[src/rtl/alu_sequencer_pkg.sv]
// -----------------------------------------------------------------------------
// alu_sequencer_pkg
// Shared definitions for the ALU front-end sequencer:
//   op_e    - request opcodes as seen on the opcode / au_sel buses
//   state_e - sequencer FSM states
//   FLAG_*  - bit positions inside the 4-bit flags response field
//   uses_unit() - true when an op is handed to the divider or multiplier
// -----------------------------------------------------------------------------
package alu_sequencer_pkg;

  typedef enum logic [1:0] {
    OP_ADD = 2'b00,
    OP_SUB = 2'b01,
    OP_DIV = 2'b10,
    OP_MUL = 2'b11
  } op_e;

  typedef enum logic [1:0] {
    S_IDLE  = 2'b00,
    S_ISSUE = 2'b01,
    S_WAIT  = 2'b10,
    S_DONE  = 2'b11
  } state_e;

  // flags = {timeout, div_by_zero, overflow, carry_borrow}
  localparam int FLAG_W       = 4;
  localparam int FLAG_CARRY   = 0;
  localparam int FLAG_OVR     = 1;
  localparam int FLAG_DBZ     = 2;
  localparam int FLAG_TIMEOUT = 3;

  // A divide by zero is answered locally, so only a non-zero divisor or a
  // multiply needs the start/done handshake.
  function automatic logic uses_unit(input op_e op, input logic b_is_zero);
    return (op == OP_MUL) || ((op == OP_DIV) && !b_is_zero);
  endfunction

endpackage

[src/rtl/seq_watchdog.sv]
// -----------------------------------------------------------------------------
// seq_watchdog
// Cycle counter guarding the wait for a divider/multiplier done.
//   clk, rst  - clock, asynchronous active-low reset
//   clear     - restart the count at zero (wins over enable)
//   enable    - advance the count by one
//   expired   - the current cycle is the TIMEOUT-th enabled cycle since clear
// TW must be wide enough that 2**TW > TIMEOUT.
// -----------------------------------------------------------------------------
module seq_watchdog #(
  parameter int TIMEOUT = 64,
  parameter int TW      = 7
) (
  input  logic clk,
  input  logic rst,
  input  logic clear,
  input  logic enable,
  output logic expired
);

  logic [TW-1:0] count;

  always_ff @(posedge clk or negedge rst) begin
    if (!rst) begin
      count <= '0;
    end else if (clear) begin
      count <= '0;
    end else if (enable) begin
      count <= count + TW'(1);
    end
  end

  // The count holds the number of wait cycles already spent, so the cycle
  // that sees TIMEOUT-1 is the last one allowed.
  assign expired = (count == TW'(TIMEOUT - 1));

endmodule

[src/rtl/alu_sequencer.sv]
// -----------------------------------------------------------------------------
// alu_sequencer
// Front-end controller for the 8-bit arithmetic datapath. Accepts one request
// at a time, drives registered operands/op select to the datapath, sequences
// the divider and multiplier with a start pulse / done handshake under a
// watchdog, and holds the response until it is consumed.
//
// Ports
//   clk, rst                      clock, asynchronous active-low reset
//   in_valid/in_ready             request handshake (opcode, op_a, op_b)
//   out_valid/out_ready           response handshake (result, result_hi, flags)
//   au_a, au_b, au_sel            registered operands and op select to datapath
//   au_res, au_cout, au_ovr       combinational ADD/SUB result from datapath
//   div_start/div_done/div_quot/div_rem   divider handshake and outputs
//   mul_start/mul_done/mul_prod           multiplier handshake and product
// -----------------------------------------------------------------------------
module alu_sequencer
  import alu_sequencer_pkg::*;
#(
  parameter int WIDTH   = 8,
  parameter int TIMEOUT = 64,
  parameter int TW      = 7
) (
  input  logic               clk,
  input  logic               rst,
  // request channel
  input  logic               in_valid,
  output logic               in_ready,
  input  logic [1:0]         opcode,
  input  logic [WIDTH-1:0]   op_a,
  input  logic [WIDTH-1:0]   op_b,
  // response channel
  output logic               out_valid,
  input  logic               out_ready,
  output logic [WIDTH-1:0]   result,
  output logic [WIDTH-1:0]   result_hi,
  output logic [FLAG_W-1:0]  flags,
  // datapath interface
  output logic [WIDTH-1:0]   au_a,
  output logic [WIDTH-1:0]   au_b,
  output logic [1:0]         au_sel,
  input  logic [WIDTH-1:0]   au_res,
  input  logic               au_cout,
  input  logic               au_ovr,
  output logic               div_start,
  input  logic               div_done,
  input  logic [WIDTH-1:0]   div_quot,
  input  logic [WIDTH-1:0]   div_rem,
  output logic               mul_start,
  input  logic               mul_done,
  input  logic [2*WIDTH-1:0] mul_prod
);

  state_e state;
  op_e    au_op;
  logic   unit_done;
  logic   wd_clear;
  logic   wd_enable;
  logic   wd_expired;

  assign au_sel = au_op;

  // Only the unit that was started may end the wait.
  assign unit_done = (au_op == OP_DIV) ? div_done : mul_done;

  assign wd_clear  = (state == S_ISSUE);
  assign wd_enable = (state == S_WAIT) && !unit_done && !wd_expired;

  seq_watchdog #(
    .TIMEOUT (TIMEOUT),
    .TW      (TW)
  ) u_watchdog (
    .clk     (clk),
    .rst     (rst),
    .clear   (wd_clear),
    .enable  (wd_enable),
    .expired (wd_expired)
  );

  // NOTE: every register below is assigned with <= so all of them update
  // together from pre-edge values; a blocking = would let later statements
  // see the new value within the same edge and break the pipeline timing.
  always_ff @(posedge clk or negedge rst) begin
    if (!rst) begin
      state     <= S_IDLE;
      in_ready  <= 1'b0;
      out_valid <= 1'b0;
      result    <= '0;
      result_hi <= '0;
      flags     <= '0;
      au_a      <= '0;
      au_b      <= '0;
      au_op     <= OP_ADD;
      div_start <= 1'b0;
      mul_start <= 1'b0;
    end else begin
      // Start strobes are single-cycle unless re-armed below.
      div_start <= 1'b0;
      mul_start <= 1'b0;

      case (state)
        S_IDLE: begin
          if (in_valid && in_ready) begin
            au_a     <= op_a;
            au_b     <= op_b;
            au_op    <= op_e'(opcode);
            flags    <= '0;
            in_ready <= 1'b0;
            // Raised on the accept edge so the pulse occupies the ISSUE cycle.
            div_start <= (op_e'(opcode) == OP_DIV) &&
                         uses_unit(op_e'(opcode), op_b == '0);
            mul_start <= (op_e'(opcode) == OP_MUL);
            state    <= S_ISSUE;
          end else begin
            in_ready <= 1'b1;
          end
        end

        S_ISSUE: begin
          case (au_op)
            OP_ADD, OP_SUB: begin
              result            <= au_res;
              result_hi         <= '0;
              flags[FLAG_CARRY] <= au_cout;
              flags[FLAG_OVR]   <= au_ovr;
              out_valid         <= 1'b1;
              state             <= S_DONE;
            end
            OP_DIV, OP_MUL: begin
              if (uses_unit(au_op, au_b == '0)) begin
                state <= S_WAIT;
              end else begin
                result          <= '1;
                result_hi       <= au_a;
                flags[FLAG_DBZ] <= 1'b1;
                out_valid       <= 1'b1;
                state           <= S_DONE;
              end
            end
            default: state <= S_DONE;
          endcase
        end

        S_WAIT: begin
          // A done arriving on the last permitted cycle still wins.
          if (unit_done) begin
            if (au_op == OP_DIV) begin
              result    <= div_quot;
              result_hi <= div_rem;
            end else begin
              result          <= mul_prod[WIDTH-1:0];
              result_hi       <= mul_prod[2*WIDTH-1:WIDTH];
              flags[FLAG_OVR] <= (mul_prod[2*WIDTH-1:WIDTH] != '0);
            end
            out_valid <= 1'b1;
            state     <= S_DONE;
          end else if (wd_expired) begin
            result              <= '0;
            result_hi           <= '0;
            flags[FLAG_TIMEOUT] <= 1'b1;
            out_valid           <= 1'b1;
            state               <= S_DONE;
          end
        end

        S_DONE: begin
          if (out_ready) begin
            out_valid <= 1'b0;
            flags     <= '0;
            in_ready  <= 1'b1;
            state     <= S_IDLE;
          end
        end

        default: state <= S_IDLE;
      endcase
    end
  end

endmodule

[config.mk]
export PLATFORM = asap7
export DESIGN_NAME = alu_sequencer
export DESIGN_NICKNAME = d
export VERILOG_FILES = /design/src/rtl/alu_sequencer_pkg.sv /design/src/rtl/seq_watchdog.sv /design/src/rtl/alu_sequencer.sv
export SDC_FILE = /design/constraint.sdc
export NUM_CORES = 1
export LEC_CHECK = 0
export ABC_CLOCK_PERIOD_IN_PS = 660
export BUFFER_PORTS_ARGS = -buffer_cell BUFx2_ASAP7_75t_R
export CAP_MARGIN = 40
export CORE_AREA = 1.2 1.2 14 9.2
export CORNER = WC
export CTS_CLUSTER_DIAMETER = 15
export DETAILED_ROUTE_END_ITERATION = 12
export DIE_AREA = 0 0 15.2 10.4
export PLACE_DENSITY_LB_ADDON = 0.15
export SLEW_MARGIN = 40
export SYNTH_ARGS = -nofsm -noshare
export SYNTH_HDL_FRONTEND = slang
export SYNTH_HIERARCHICAL = 1
export SYNTH_MINIMUM_KEEP_SIZE = 0
export SYNTH_SLANG_ARGS = --single-unit
[constraint.sdc]
# times in ps, capacitances in fF
create_clock -name clk -period 660 [get_ports clk]
set_clock_uncertainty 20 [all_clocks]
set_input_delay 66 -clock clk [delete_from_list [all_inputs] [get_ports clk]]
set_output_delay 66 -clock clk [all_outputs]
set_load 0.5 [all_outputs]
==> metrics.csv, run 1 <==
stage,metric,value,unit
status,status,finished clean,
timing,fin_hold_ws,7.206,ps
routing,wire_per_inst,1.964,µm
power_and_ir_drop,p_clk_frac,0.084,
routing,drtIter0Drc,100,
clock_tree,clock-sinks,51,
clock_tree,cts-buffers-inserted,5,
floorplan,die_h,10.40,µm
grt,grt_overflow,0,
run,cap_violations,0,
floorplan,die_area,158.1,µm²
floorplan,fp.dieW,15.20,µm
clock_tree,clkLatencyLatePin,85,ps
routing,ant_nets,0,
synthesis,synth.distinct_cells,36,
setup_path,cp_slowest_cell,DFFASRHQNx1,
clock_tree,cts_resized,0,
routing,dr.max_layer_used,M5,
routing,drt_pass1_iterations,4,
synthesis,synth_area,48.14,µm²
finish,drive_above_1_share,0.3397,
synthesis,synth_area_leaders,"DFFASRHQNx1, OAI21x1, OR3x1",
synthesis,yosysWarnings,33,
synthesis,netlist.top_cell.by_area,DFFASRHQNx1,
place,dpl_cell_area,58.20,µm²
setup_path,crit_path_start_kind,flop,
routing,drt-m2-wl,439,µm
power_and_ir_drop,p_int,234.7,µW
setup_path,crit_fanout,18,
synthesis,ys_seq_area_frac,0.4016,
floorplan,rows,29,
finish,area_growth_syn_to_layout,23.35,%
power_and_ir_drop,p_sw,179.0,µW
setup_path,end_kind,flop,
grt,grt_pass1_vias,3616,
place,dp_slack,88.26,ps
place,io_buffers,107,
timing,fin_ws,76.09,ps
power_and_ir_drop,peakVddDrop,0.001965,V
routing,wl_m3,459,µm
synthesis,syn_inst,367,
floorplan,start_util,0.4825,
power_and_ir_drop,power_density,6977,nW/µm²
routing,via_per_inst,6.914,
power_and_ir_drop,switching_share,0.4321,
grt,grt_use_total,0.08760,
place,gp_congestion,0.5763,
synthesis,async_reset_ff_frac,1.000,
power_and_ir_drop,p_leak,552.1,nW
setup_path,required,692,ps
routing,wirelength,1137,µm
setup_path,cp.arrival,616,ps
finish,final_nets,587,
timing,slew_headroom,0.4599,
timing,min_period_over_period,0.8847,
routing,drc,0,
clock_tree,path_clk_slew,44,ps
setup_path,cp_cell_sequence,OR5x2 -> NOR3x1 -> OR3x1 -> OA33x2 -> NAND2x2 -> AOI21x1,
clock_tree,postCtsHoldBufs,7,
finish,final_cell_mix,"BUFx2, INVx1, DFFASRHQNx1, TIEHIx1, OR3x1",
clock_tree,post-cts-setup-buffers,0,
timing,rsz0062_at_grt,no,
finish,antennaDiodeCount,0,
timing,setup_viol,0,
setup_path,crit_type,flop to flop,
timing,final_max_slew_viol_count,0,
finish,final_common_cell,BUFx2,
grt,grt_max_degree,41,
timing,tns,0,ps
clock_tree,htreeDepth,2,
routing,num_vias,4003,
timing,hold_viol_final,0,
synthesis,synth-seq-cells,51,
synthesis,synth_top_area_share,0.4016,
routing,wl_m4,165,µm
finish,regArea,19.33,µm²
timing,fmax,1713,MHz
timing,tightest_slew,172.8,ps
clock_tree,cts_tree,built,
clock_tree,cts_buffer_depth,2,
timing,period_minus_slack,583.9,ps
synthesis,postSynthAreaPerCell,0.1312,µm²
floorplan,core_region_area,99.79,µm²
finish,finish.instance_area,59.38,µm²
setup_path,cp_top_family,simple AND/OR/NAND/NOR gates,
floorplan,ioPinCount,108,
grt,grt_pass1_wl,1795,µm
clock_tree,clock_tree.root_cell,BUFx4,
power_and_ir_drop,seqPwrFrac,0.341,
power_and_ir_drop,combPwrFrac,0.575,
power_and_ir_drop,power,414.3,µW
finish,multi_input_area,22.82,µm²
finish,fillers,527,
place,hpwl,889.3,µm
synthesis,synth_ff_type,DFFASRHQNx1,
setup_path,path_buf_inv,0,
hold_path,holdCritPathClass,input pin to flop,
setup_path,crit_path_max_incr_delay,135,ps
worst min-delay path, stage by stage:
cell and delay (ps):
BUFx2 23, AND2x2 28, AO21x1 26
kinds of logic (layout without fill, tap and decap cells):
family / count (synthesis) / count (layout) / share of synthesized area
buf+inv: 101 / 206 / 0.1227
compound gates: 99 / 99 / 0.2459
flops: 51 / 51 / 0.4016
other cells: 2 / 51 / 0.001817
xor+xnor: 1 / 1 / 0.003331
simple gates: 113 / 113 / 0.2247
cell usage after synthesis (7+ instances only):
cell and count:
AND2x2 21, NAND2x1 10, OR3x1 35, OAI21x1 28
AND4x1 20, BUFx2 20, DFFASRHQNx1 51, INVx1 69
AND3x1 7, AO221x1 17, AO21x1 22, AOI21x1 19
stage by stage:
stage	utilization	std cells
final	0.5951	579
after global routing	0.5951	579
after CTS	0.5951	579
after detailed placement	0.5833	565
after global placement	0.5767	558
after floorplan	-	416
area by class of cell:
cell class	instances	area share
inverters	72	0.05451
flip-flops and latches	51	0.3256
well taps	58	0.02848
tie cells	51	0.03756
clock buffers	5	0.008593
clock inverters	2	0.002701
multi-input cells	213	0.3842
repair buffers	127	0.1584
path summary, 6_finish.rpt:
check,start,cells past startpoint,endpoint,slack (ps)
max reg2reg,u_watchdog/count[0],6,result_hi[5],76
max,u_watchdog/count[0],6,result_hi[5],76
min reg2reg,result[1],1,result[1],64
min,op_a[6],3,au_a[6],7
max in group asynchronous,rst,4,flags[0],445
min in group asynchronous,rst,3,result_hi[5],21
metal layers:
layer | track usage | vias to the layer above
M2 | 0.2207 | 2094
M3 | 0.1410 | 333
M5 | 0.03139 | 0
M7 | 0 | -
M4 | 0.04301 | 71
M6 | 0 | 0
M1 | - | 1505
flip-flops by register name, indices dropped and copies added (netlist names):
signal	cells
result	8
result_hi	8
au_sel	2
flags	4
out_valid	1
au_b	8
div_start	1
u_watchdog/count	7
state	2
au_a	8
in_ready	1
mul_start	1
power groups by stage:
stage                     clock [mW]  combinational (mW)  sequential (mW)
after detailed placement           0               0.237            0.143
after CTS                     0.0352               0.238            0.141
after floorplan                    0               0.200            0.132
after global placement             0               0.232            0.142
final                         0.0349               0.238            0.141
after global routing          0.0372               0.251            0.143
Note: power is estimated with default switching activity, not from simulation.
==> inputs of run 2 (changes only) <==
--- a/config.mk
+++ b/config.mk
@@ -9,9 +9,10 @@
 export BUFFER_PORTS_ARGS = -buffer_cell BUFx2_ASAP7_75t_R
 export CAP_MARGIN = 40
-export CORE_AREA = 1.2 1.2 14 9.2
+export CORE_AREA = 1.2 1.2 13.5 8.9
 export CORNER = WC
 export CTS_CLUSTER_DIAMETER = 15
 export DETAILED_ROUTE_END_ITERATION = 12
-export DIE_AREA = 0 0 15.2 10.4
+export DIE_AREA = 0 0 14.7 10.1
+export GPL_TIMING_DRIVEN = 1
 export PLACE_DENSITY_LB_ADDON = 0.15
 export SLEW_MARGIN = 40
==> constraint.sdc (replaced) <==
# times in ps, capacitances in fF
create_clock -name clk -period 660 [get_ports clk]
set_clock_uncertainty 20 [all_clocks]
set_input_delay 0 -clock clk [delete_from_list [all_inputs] [get_ports clk]]
set_output_delay 0 -clock clk [all_outputs]
set_load 0.5 [all_outputs]
==> metrics.csv, run 2 (synthesis results as in run 1) <==
stage,metric,value,unit,change
setup_path,cp_slowest_cell,DFFASRHQNx1,,
place,placed_cells,559,,-1.1%
finish,regArea,19.33,µm²,unchanged
run,cap_violations,0,,unchanged
floorplan,core_region_area,89.36,µm²,-10%
setup_path,crit_path_start_kind,flop,,
finish,drive_above_1_share,0.4452,,+0.1054
timing,period_minus_slack,581.5,ps,-2.381 ps
power_and_ir_drop,p_sw,185.0,µW,+3.4%
floorplan,die_h,10.10,µm,-2.9%
power_and_ir_drop,p_leak,673.9,nW,+22%
routing,wl_m4,192,µm,+16%
place,dp_slack,90.94,ps,+2.677 ps
timing,hold_viol_final,0,,unchanged
grt,grt_overflow,0,,unchanged
clock_tree,clkLatencyLatePin,86,ps,about the same
clock_tree,cts_resized,0,,unchanged
timing,final_max_slew_viol_count,0,,unchanged
routing,dr.max_layer_used,M5,,
timing,rsz0062_at_grt,no,,
power_and_ir_drop,combPwrFrac,0.584,,+0.009
setup_path,cp.arrival,615,ps,about the same
place,io_buffers,107,,unchanged
power_and_ir_drop,power_density,6646,nW/µm²,-4.8%
finish,finish.instance_area,66.67,µm²,+12%
finish,antennaDiodeCount,0,,unchanged
timing,fmax,1720,MHz,+0.41%
clock_tree,cts-buffers-inserted,5,,unchanged
finish,final_common_cell,BUFx2,,
timing,fin_ws,78.47,ps,+2.381 ps
power_and_ir_drop,power,443.1,µW,+6.9%
clock_tree,cts_tree,built,,
timing,slew_headroom,0.4577,,-0.002198
timing,setup_viol,0,,unchanged
setup_path,path_buf_inv,0,,unchanged
power_and_ir_drop,seqPwrFrac,0.318,,-0.023
routing,wl_m3,593,µm,+29%
routing,drt_pass1_iterations,4,,unchanged
finish,final_cell_mix,"BUFx2, INVx1, DFFASRHQNx1, TIEHIx1, OR3x1",,
place,dpl_cell_area,57.90,µm²,-0.53%
grt,grt_pass1_wl,2033,µm,+13%
setup_path,end_kind,flop,,
finish,multi_input_area,22.82,µm²,unchanged
finish,final_nets,685,,+17%
floorplan,rows,27,,-6.9%
setup_path,cp_top_family,simple AND/OR/NAND/NOR gates,,
status,status,finished clean,,
clock_tree,htreeDepth,2,,unchanged
routing,drt-m2-wl,416,µm,-5.2%
power_and_ir_drop,peakVddDrop,0.002138,V,+8.8%
setup_path,crit_type,flop to flop,,
setup_path,crit_path_max_incr_delay,135,ps,about the same
setup_path,cp_cell_sequence,OR5x2 -> NOR3x1 -> OR3x1 -> OA33x2 -> NAND2x2 -> AOI21x1,,
routing,wirelength,1292,µm,+14%
grt,grt_use_total,0.1080,,+0.02044
clock_tree,clock_tree.root_cell,BUFx4,,
grt,grt_pass1_vias,4284,,+18%
finish,layout.cells.non_filler,674,,+16%
finish,final_util,0.7461,,+0.1510
floorplan,start_util,0.5387,,+0.05628
routing,drc,0,,unchanged
timing,tightest_slew,173.5,ps,+0.7031 ps
routing,ant_nets,0,,unchanged
clock_tree,cts_buffer_depth,2,,unchanged
power_and_ir_drop,p_clk_frac,0.098,,+0.014
routing,drtIter0Drc,198,,+98%
clock_tree,path_clk_slew,42,ps,-3 ps
timing,min_period_over_period,0.8811,,-0.003607
place,gp_congestion,0.5577,,-3.2%
floorplan,ioPinCount,108,,unchanged
floorplan,fp.dieW,14.70,µm,-3.3%
grt,grt_max_degree,43,,+4.9%
place,hpwl,891.5,µm,+0.25%
routing,via_per_inst,6.694,,-3.2%
timing,tns,0,ps,unchanged
power_and_ir_drop,p_int,257.4,µW,+9.6%
finish,area_growth_syn_to_layout,38.49,%,
power_and_ir_drop,switching_share,0.4176,,-0.01451
finish,fillers,450,,-15%
floorplan,die_area,148.5,µm²,-6.1%
setup_path,required,694,ps,+2 ps
timing,fin_hold_ws,2.642,ps,-4.564 ps
clock_tree,clock-sinks,51,,unchanged
setup_path,crit_fanout,18,,unchanged
routing,wire_per_inst,1.917,µm,-2.4%
hold_path,holdCritPathClass,input pin to flop,,
routing,num_vias,4512,,+13%
## run 2: changes by cell type in the layout (fill, tap and decap cells not counted)
cell / before / now
BUFx10: 0 / 1
BUFx2: 117 / 217
BUFx3: 10 / 8
BUFx8: 0 / 1
INVx4: 2 / 1
## run 2: tightest hold or removal path, cell delays in order
cell and delay [ps]:
BUFx2 23, BUFx2 26, BUFx2 26, AO32x1 33, BUFx2 27
## run 2: repair_timing
action | CTS | global route
setup buffers | 0 | 0
hold endpoints to repair | 78 | 0
endpoints found under the setup margin | 0 | 0
hold buffers | 107 | 0
## run 2: final cells by class
cell class	instances	share of cell area
tie cells	51	0.03346
repair buffers	225	0.2478
inverters	72	0.04855
multi-input cells	213	0.3422
flip-flops and latches	51	0.2900
well taps	54	0.02362
clock buffers	7	0.01334
clock inverters	1	0.001093
## run 2: routing by layer
metal  GRT usage  up-vias
M4       0.04301       75
M6             0        0
M1             -     1702
M2        0.2395     2326
M7             0        -
M3        0.2054      409
M5       0.04282        0
## run 2: power by group through the flow
| stage | combinational [mW] | sequential, mW | clock (mW) |
|---|---|---|---|
| 2_1_floorplan | 0.200 | 0.132 | 0 |
| 4_1_cts | 0.257 | 0.140 | 0.0436 |
| 6_report | 0.259 | 0.141 | 0.0435 |
| 3_3_place_gp | 0.231 | 0.141 | 0 |
| 5_1_grt | 0.274 | 0.143 | 0.0461 |
| 3_5_place_dp | 0.236 | 0.142 | 0 |
## run 2: worst paths after layout
path	to	from	depth (start not counted)	slack (ps)
min reg2reg	result[1]	result[1]	1	62
max in group asynchronous	au_a[5]	rst	5	564
max reg2reg	result[6]	u_watchdog/count[0]	6	78
max	result[6]	u_watchdog/count[0]	6	78
min	flags[0]	au_cout	5	3
min in group asynchronous	result[4]	rst	5	3
==> inputs of run 3 (changes only) <==
CELL_PAD_IN_SITES_DETAIL_PLACEMENT = 0   (was unset)
CELL_PAD_IN_SITES_GLOBAL_PLACEMENT = 1   (was unset)
CORE_AREA = 1.2 1.2 15.3 9.9   (was 1.2 1.2 13.5 8.9)
DIE_AREA = 0 0 16.5 11.1   (was 0 0 14.7 10.1)
SETUP_SLACK_MARGIN = 15.0   (was unset)
==> metrics.csv, run 3 (synthesis results as in run 1) <==
stage,metric,value,unit,change
setup_path,crit_path_start_kind,flop,,
routing,num_vias,4438,,-1.6%
setup_path,cp.arrival,607,ps,-8 ps
floorplan,die_area,183.2,µm²,+23%
setup_path,end_kind,flop,,
hold_path,holdCritPathClass,input pin to flop,,
setup_path,startpoint,u_watchdog/count[1],,
clock_tree,clock-sinks,51,,unchanged
timing,fin_hold_ws,1.723,ps,-0.9186 ps
clock_tree,postCtsHoldBufs,103,,-3.7%
timing,rsz0062_at_grt,no,,
routing,wirelength,1281,µm,-0.85%
power_and_ir_drop,p_leak,663.6,nW,-1.5%
clock_tree,cts_buffer_depth,2,,unchanged
timing,tns,0,ps,unchanged
clock_tree,cts-buffers-inserted,5,,unchanged
finish,area_growth_syn_to_layout,37.95,%,
finish,final_nets,681,,-0.58%
clock_tree,clkLatencyLatePin,87,ps,about the same
setup_path,required,696,ps,+2 ps
timing,hold_viol_final,0,,unchanged
grt,grt_max_degree,41,,-4.7%
timing,slew_headroom,0.4495,,-0.008227
timing,tightest_slew,176.2,ps,+2.633 ps
timing,period_minus_slack,571.5,ps,-10.05 ps
setup_path,crit_type,flop to flop,,
finish,drive_above_1_share,0.4416,,-0.003603
routing,drt-m2-wl,525,µm,+26%
finish,fillers,634,,+41%
routing,drc,0,,unchanged
clock_tree,clock_tree.root_cell,BUFx4,,
place,hpwl,964.1,µm,+8.1%
routing,drtIter0Drc,272,,+37%
setup_path,worstReg2RegEnd,result[0],,
routing,via_per_inst,6.546,,-2.2%
finish,final_common_cell,BUFx2,,
grt,grt_use_total,0.08577,,-0.02227
timing,final_max_slew_viol_count,0,,unchanged
run,cap_violations,0,,unchanged
hold_path,holdPathEnd,flags[0],,
clock_tree,cts_resized,0,,unchanged
place,gp_congestion,0.5611,,+0.61%
grt,grt_pass1_vias,4093,,-4.5%
floorplan,fp.dieW,16.50,µm,+12%
finish,regArea,19.33,µm²,unchanged
status,status,finished clean,,
timing,setup_viol,0,,unchanged
hold_path,holdPathStages,5,,unchanged
routing,wl_m3,520,µm,-12%
clock_tree,htreeDepth,2,,unchanged
place,io_buffers,107,,unchanged
setup_path,reg2reg_from,u_watchdog/count[1],,
routing,ant_nets,0,,unchanged
floorplan,core_region_area,117.5,µm²,+32%
finish,antennaDiodeCount,0,,unchanged
clock_tree,cts_tree,built,,
floorplan,ioPinCount,108,,unchanged
timing,fmax,1750,MHz,+1.8%
grt,grt_overflow,0,,unchanged
routing,drt_pass1_iterations,4,,unchanged
floorplan,die_h,11.10,µm,+9.9%
setup_path,reg2reg_slack,89,ps,+10 ps
setup_path,crit_fanout,18,,unchanged
timing,min_period_over_period,0.8659,,-0.01522
power_and_ir_drop,peakVddDrop,0.002456,V,+15%
grt,grt_pass1_wl,2020,µm,-0.64%
finish,multi_input_area,22.82,µm²,unchanged
floorplan,start_util,0.4097,,-0.1291
routing,wire_per_inst,1.889,µm,-1.4%
floorplan,rows,31,,+15%
power_and_ir_drop,power_density,6478,nW/µm²,-2.5%
routing,wl_m4,167,µm,-13%
setup_path,r2r_cells,6,,unchanged
clock_tree,post-cts-setup-buffers,0,,unchanged
clock_tree,path_clk_slew,48,ps,+6 ps
finish,final_cell_mix,"BUFx2, INVx1, DFFASRHQNx1, TIEHIx1, OR3x1",,
hold_path,holdCritStartpoint,au_cout,,
==> run 3: layout make-up <==
class	instances	area share
clock buffers	5	0.007684
clock inverters	3	0.004391
inverters	72	0.04874
multi-input cells	213	0.3436
flip-flops and latches	51	0.2911
well taps	62	0.02722
tie cells	51	0.03359
repair buffers	221	0.2437
==> run 3: worst max-delay path by stage <==
stage	to	slack [ps]
after CTS	result_hi[0]	92
after global routing	u_watchdog/count[3]	65
after global placement	u_watchdog/count[3]	108
after detailed placement	u_watchdog/count[3]	97
after floorplan	u_watchdog/count[3]	134
final	result[0]	89
==> run 3: report_power, final <==
part	internal (mW)	total [mW]	switching [mW]
clock network	0.0130	0.0385	0.0254
logic	0.118	0.249	0.130
registers	0.113	0.143	0.0297
total	0.244	0.430	0.185
==> run 3: through the flow <==
stage               setup slack (ps)  power (mW)  cell area [µm²]  std cells  utilization
floorplan                      133.7      0.3317            50.29        416            -
global placement               108.0      0.3747            57.81        564       0.4919
detailed placement             97.40      0.3782            58.01        566       0.4937
CTS                            92.24      0.4296            66.32        677       0.5644
global route                   65.38      0.4497            66.41        678       0.5651
finish                         88.52      0.4302            66.41        678       0.5651
==> run 3: critical path, stage by stage, from the launching register on <==
cell	delay, ps
DFFASRHQNx1	143
OR5x2	109
NOR3x1	28
OR3x1	44
OA33x2	88
NAND2x2	73
AOI21x1	30
==> run 3: per-layer routing <==
| metal | part of all wire | GRT usage | vias up |
|---|---|---|---|
| M3 | 0.41 | 0.1403 | 335 |
| M7 | 0 | 0 | - |
| M6 | 0 | 0 | 0 |
| M4 | 0.13 | 0.04074 | 61 |
| M2 | 0.41 | 0.2172 | 2348 |
| M5 | 0.053 | 0.02678 | 0 |
| M1 | - | - | 1694 |
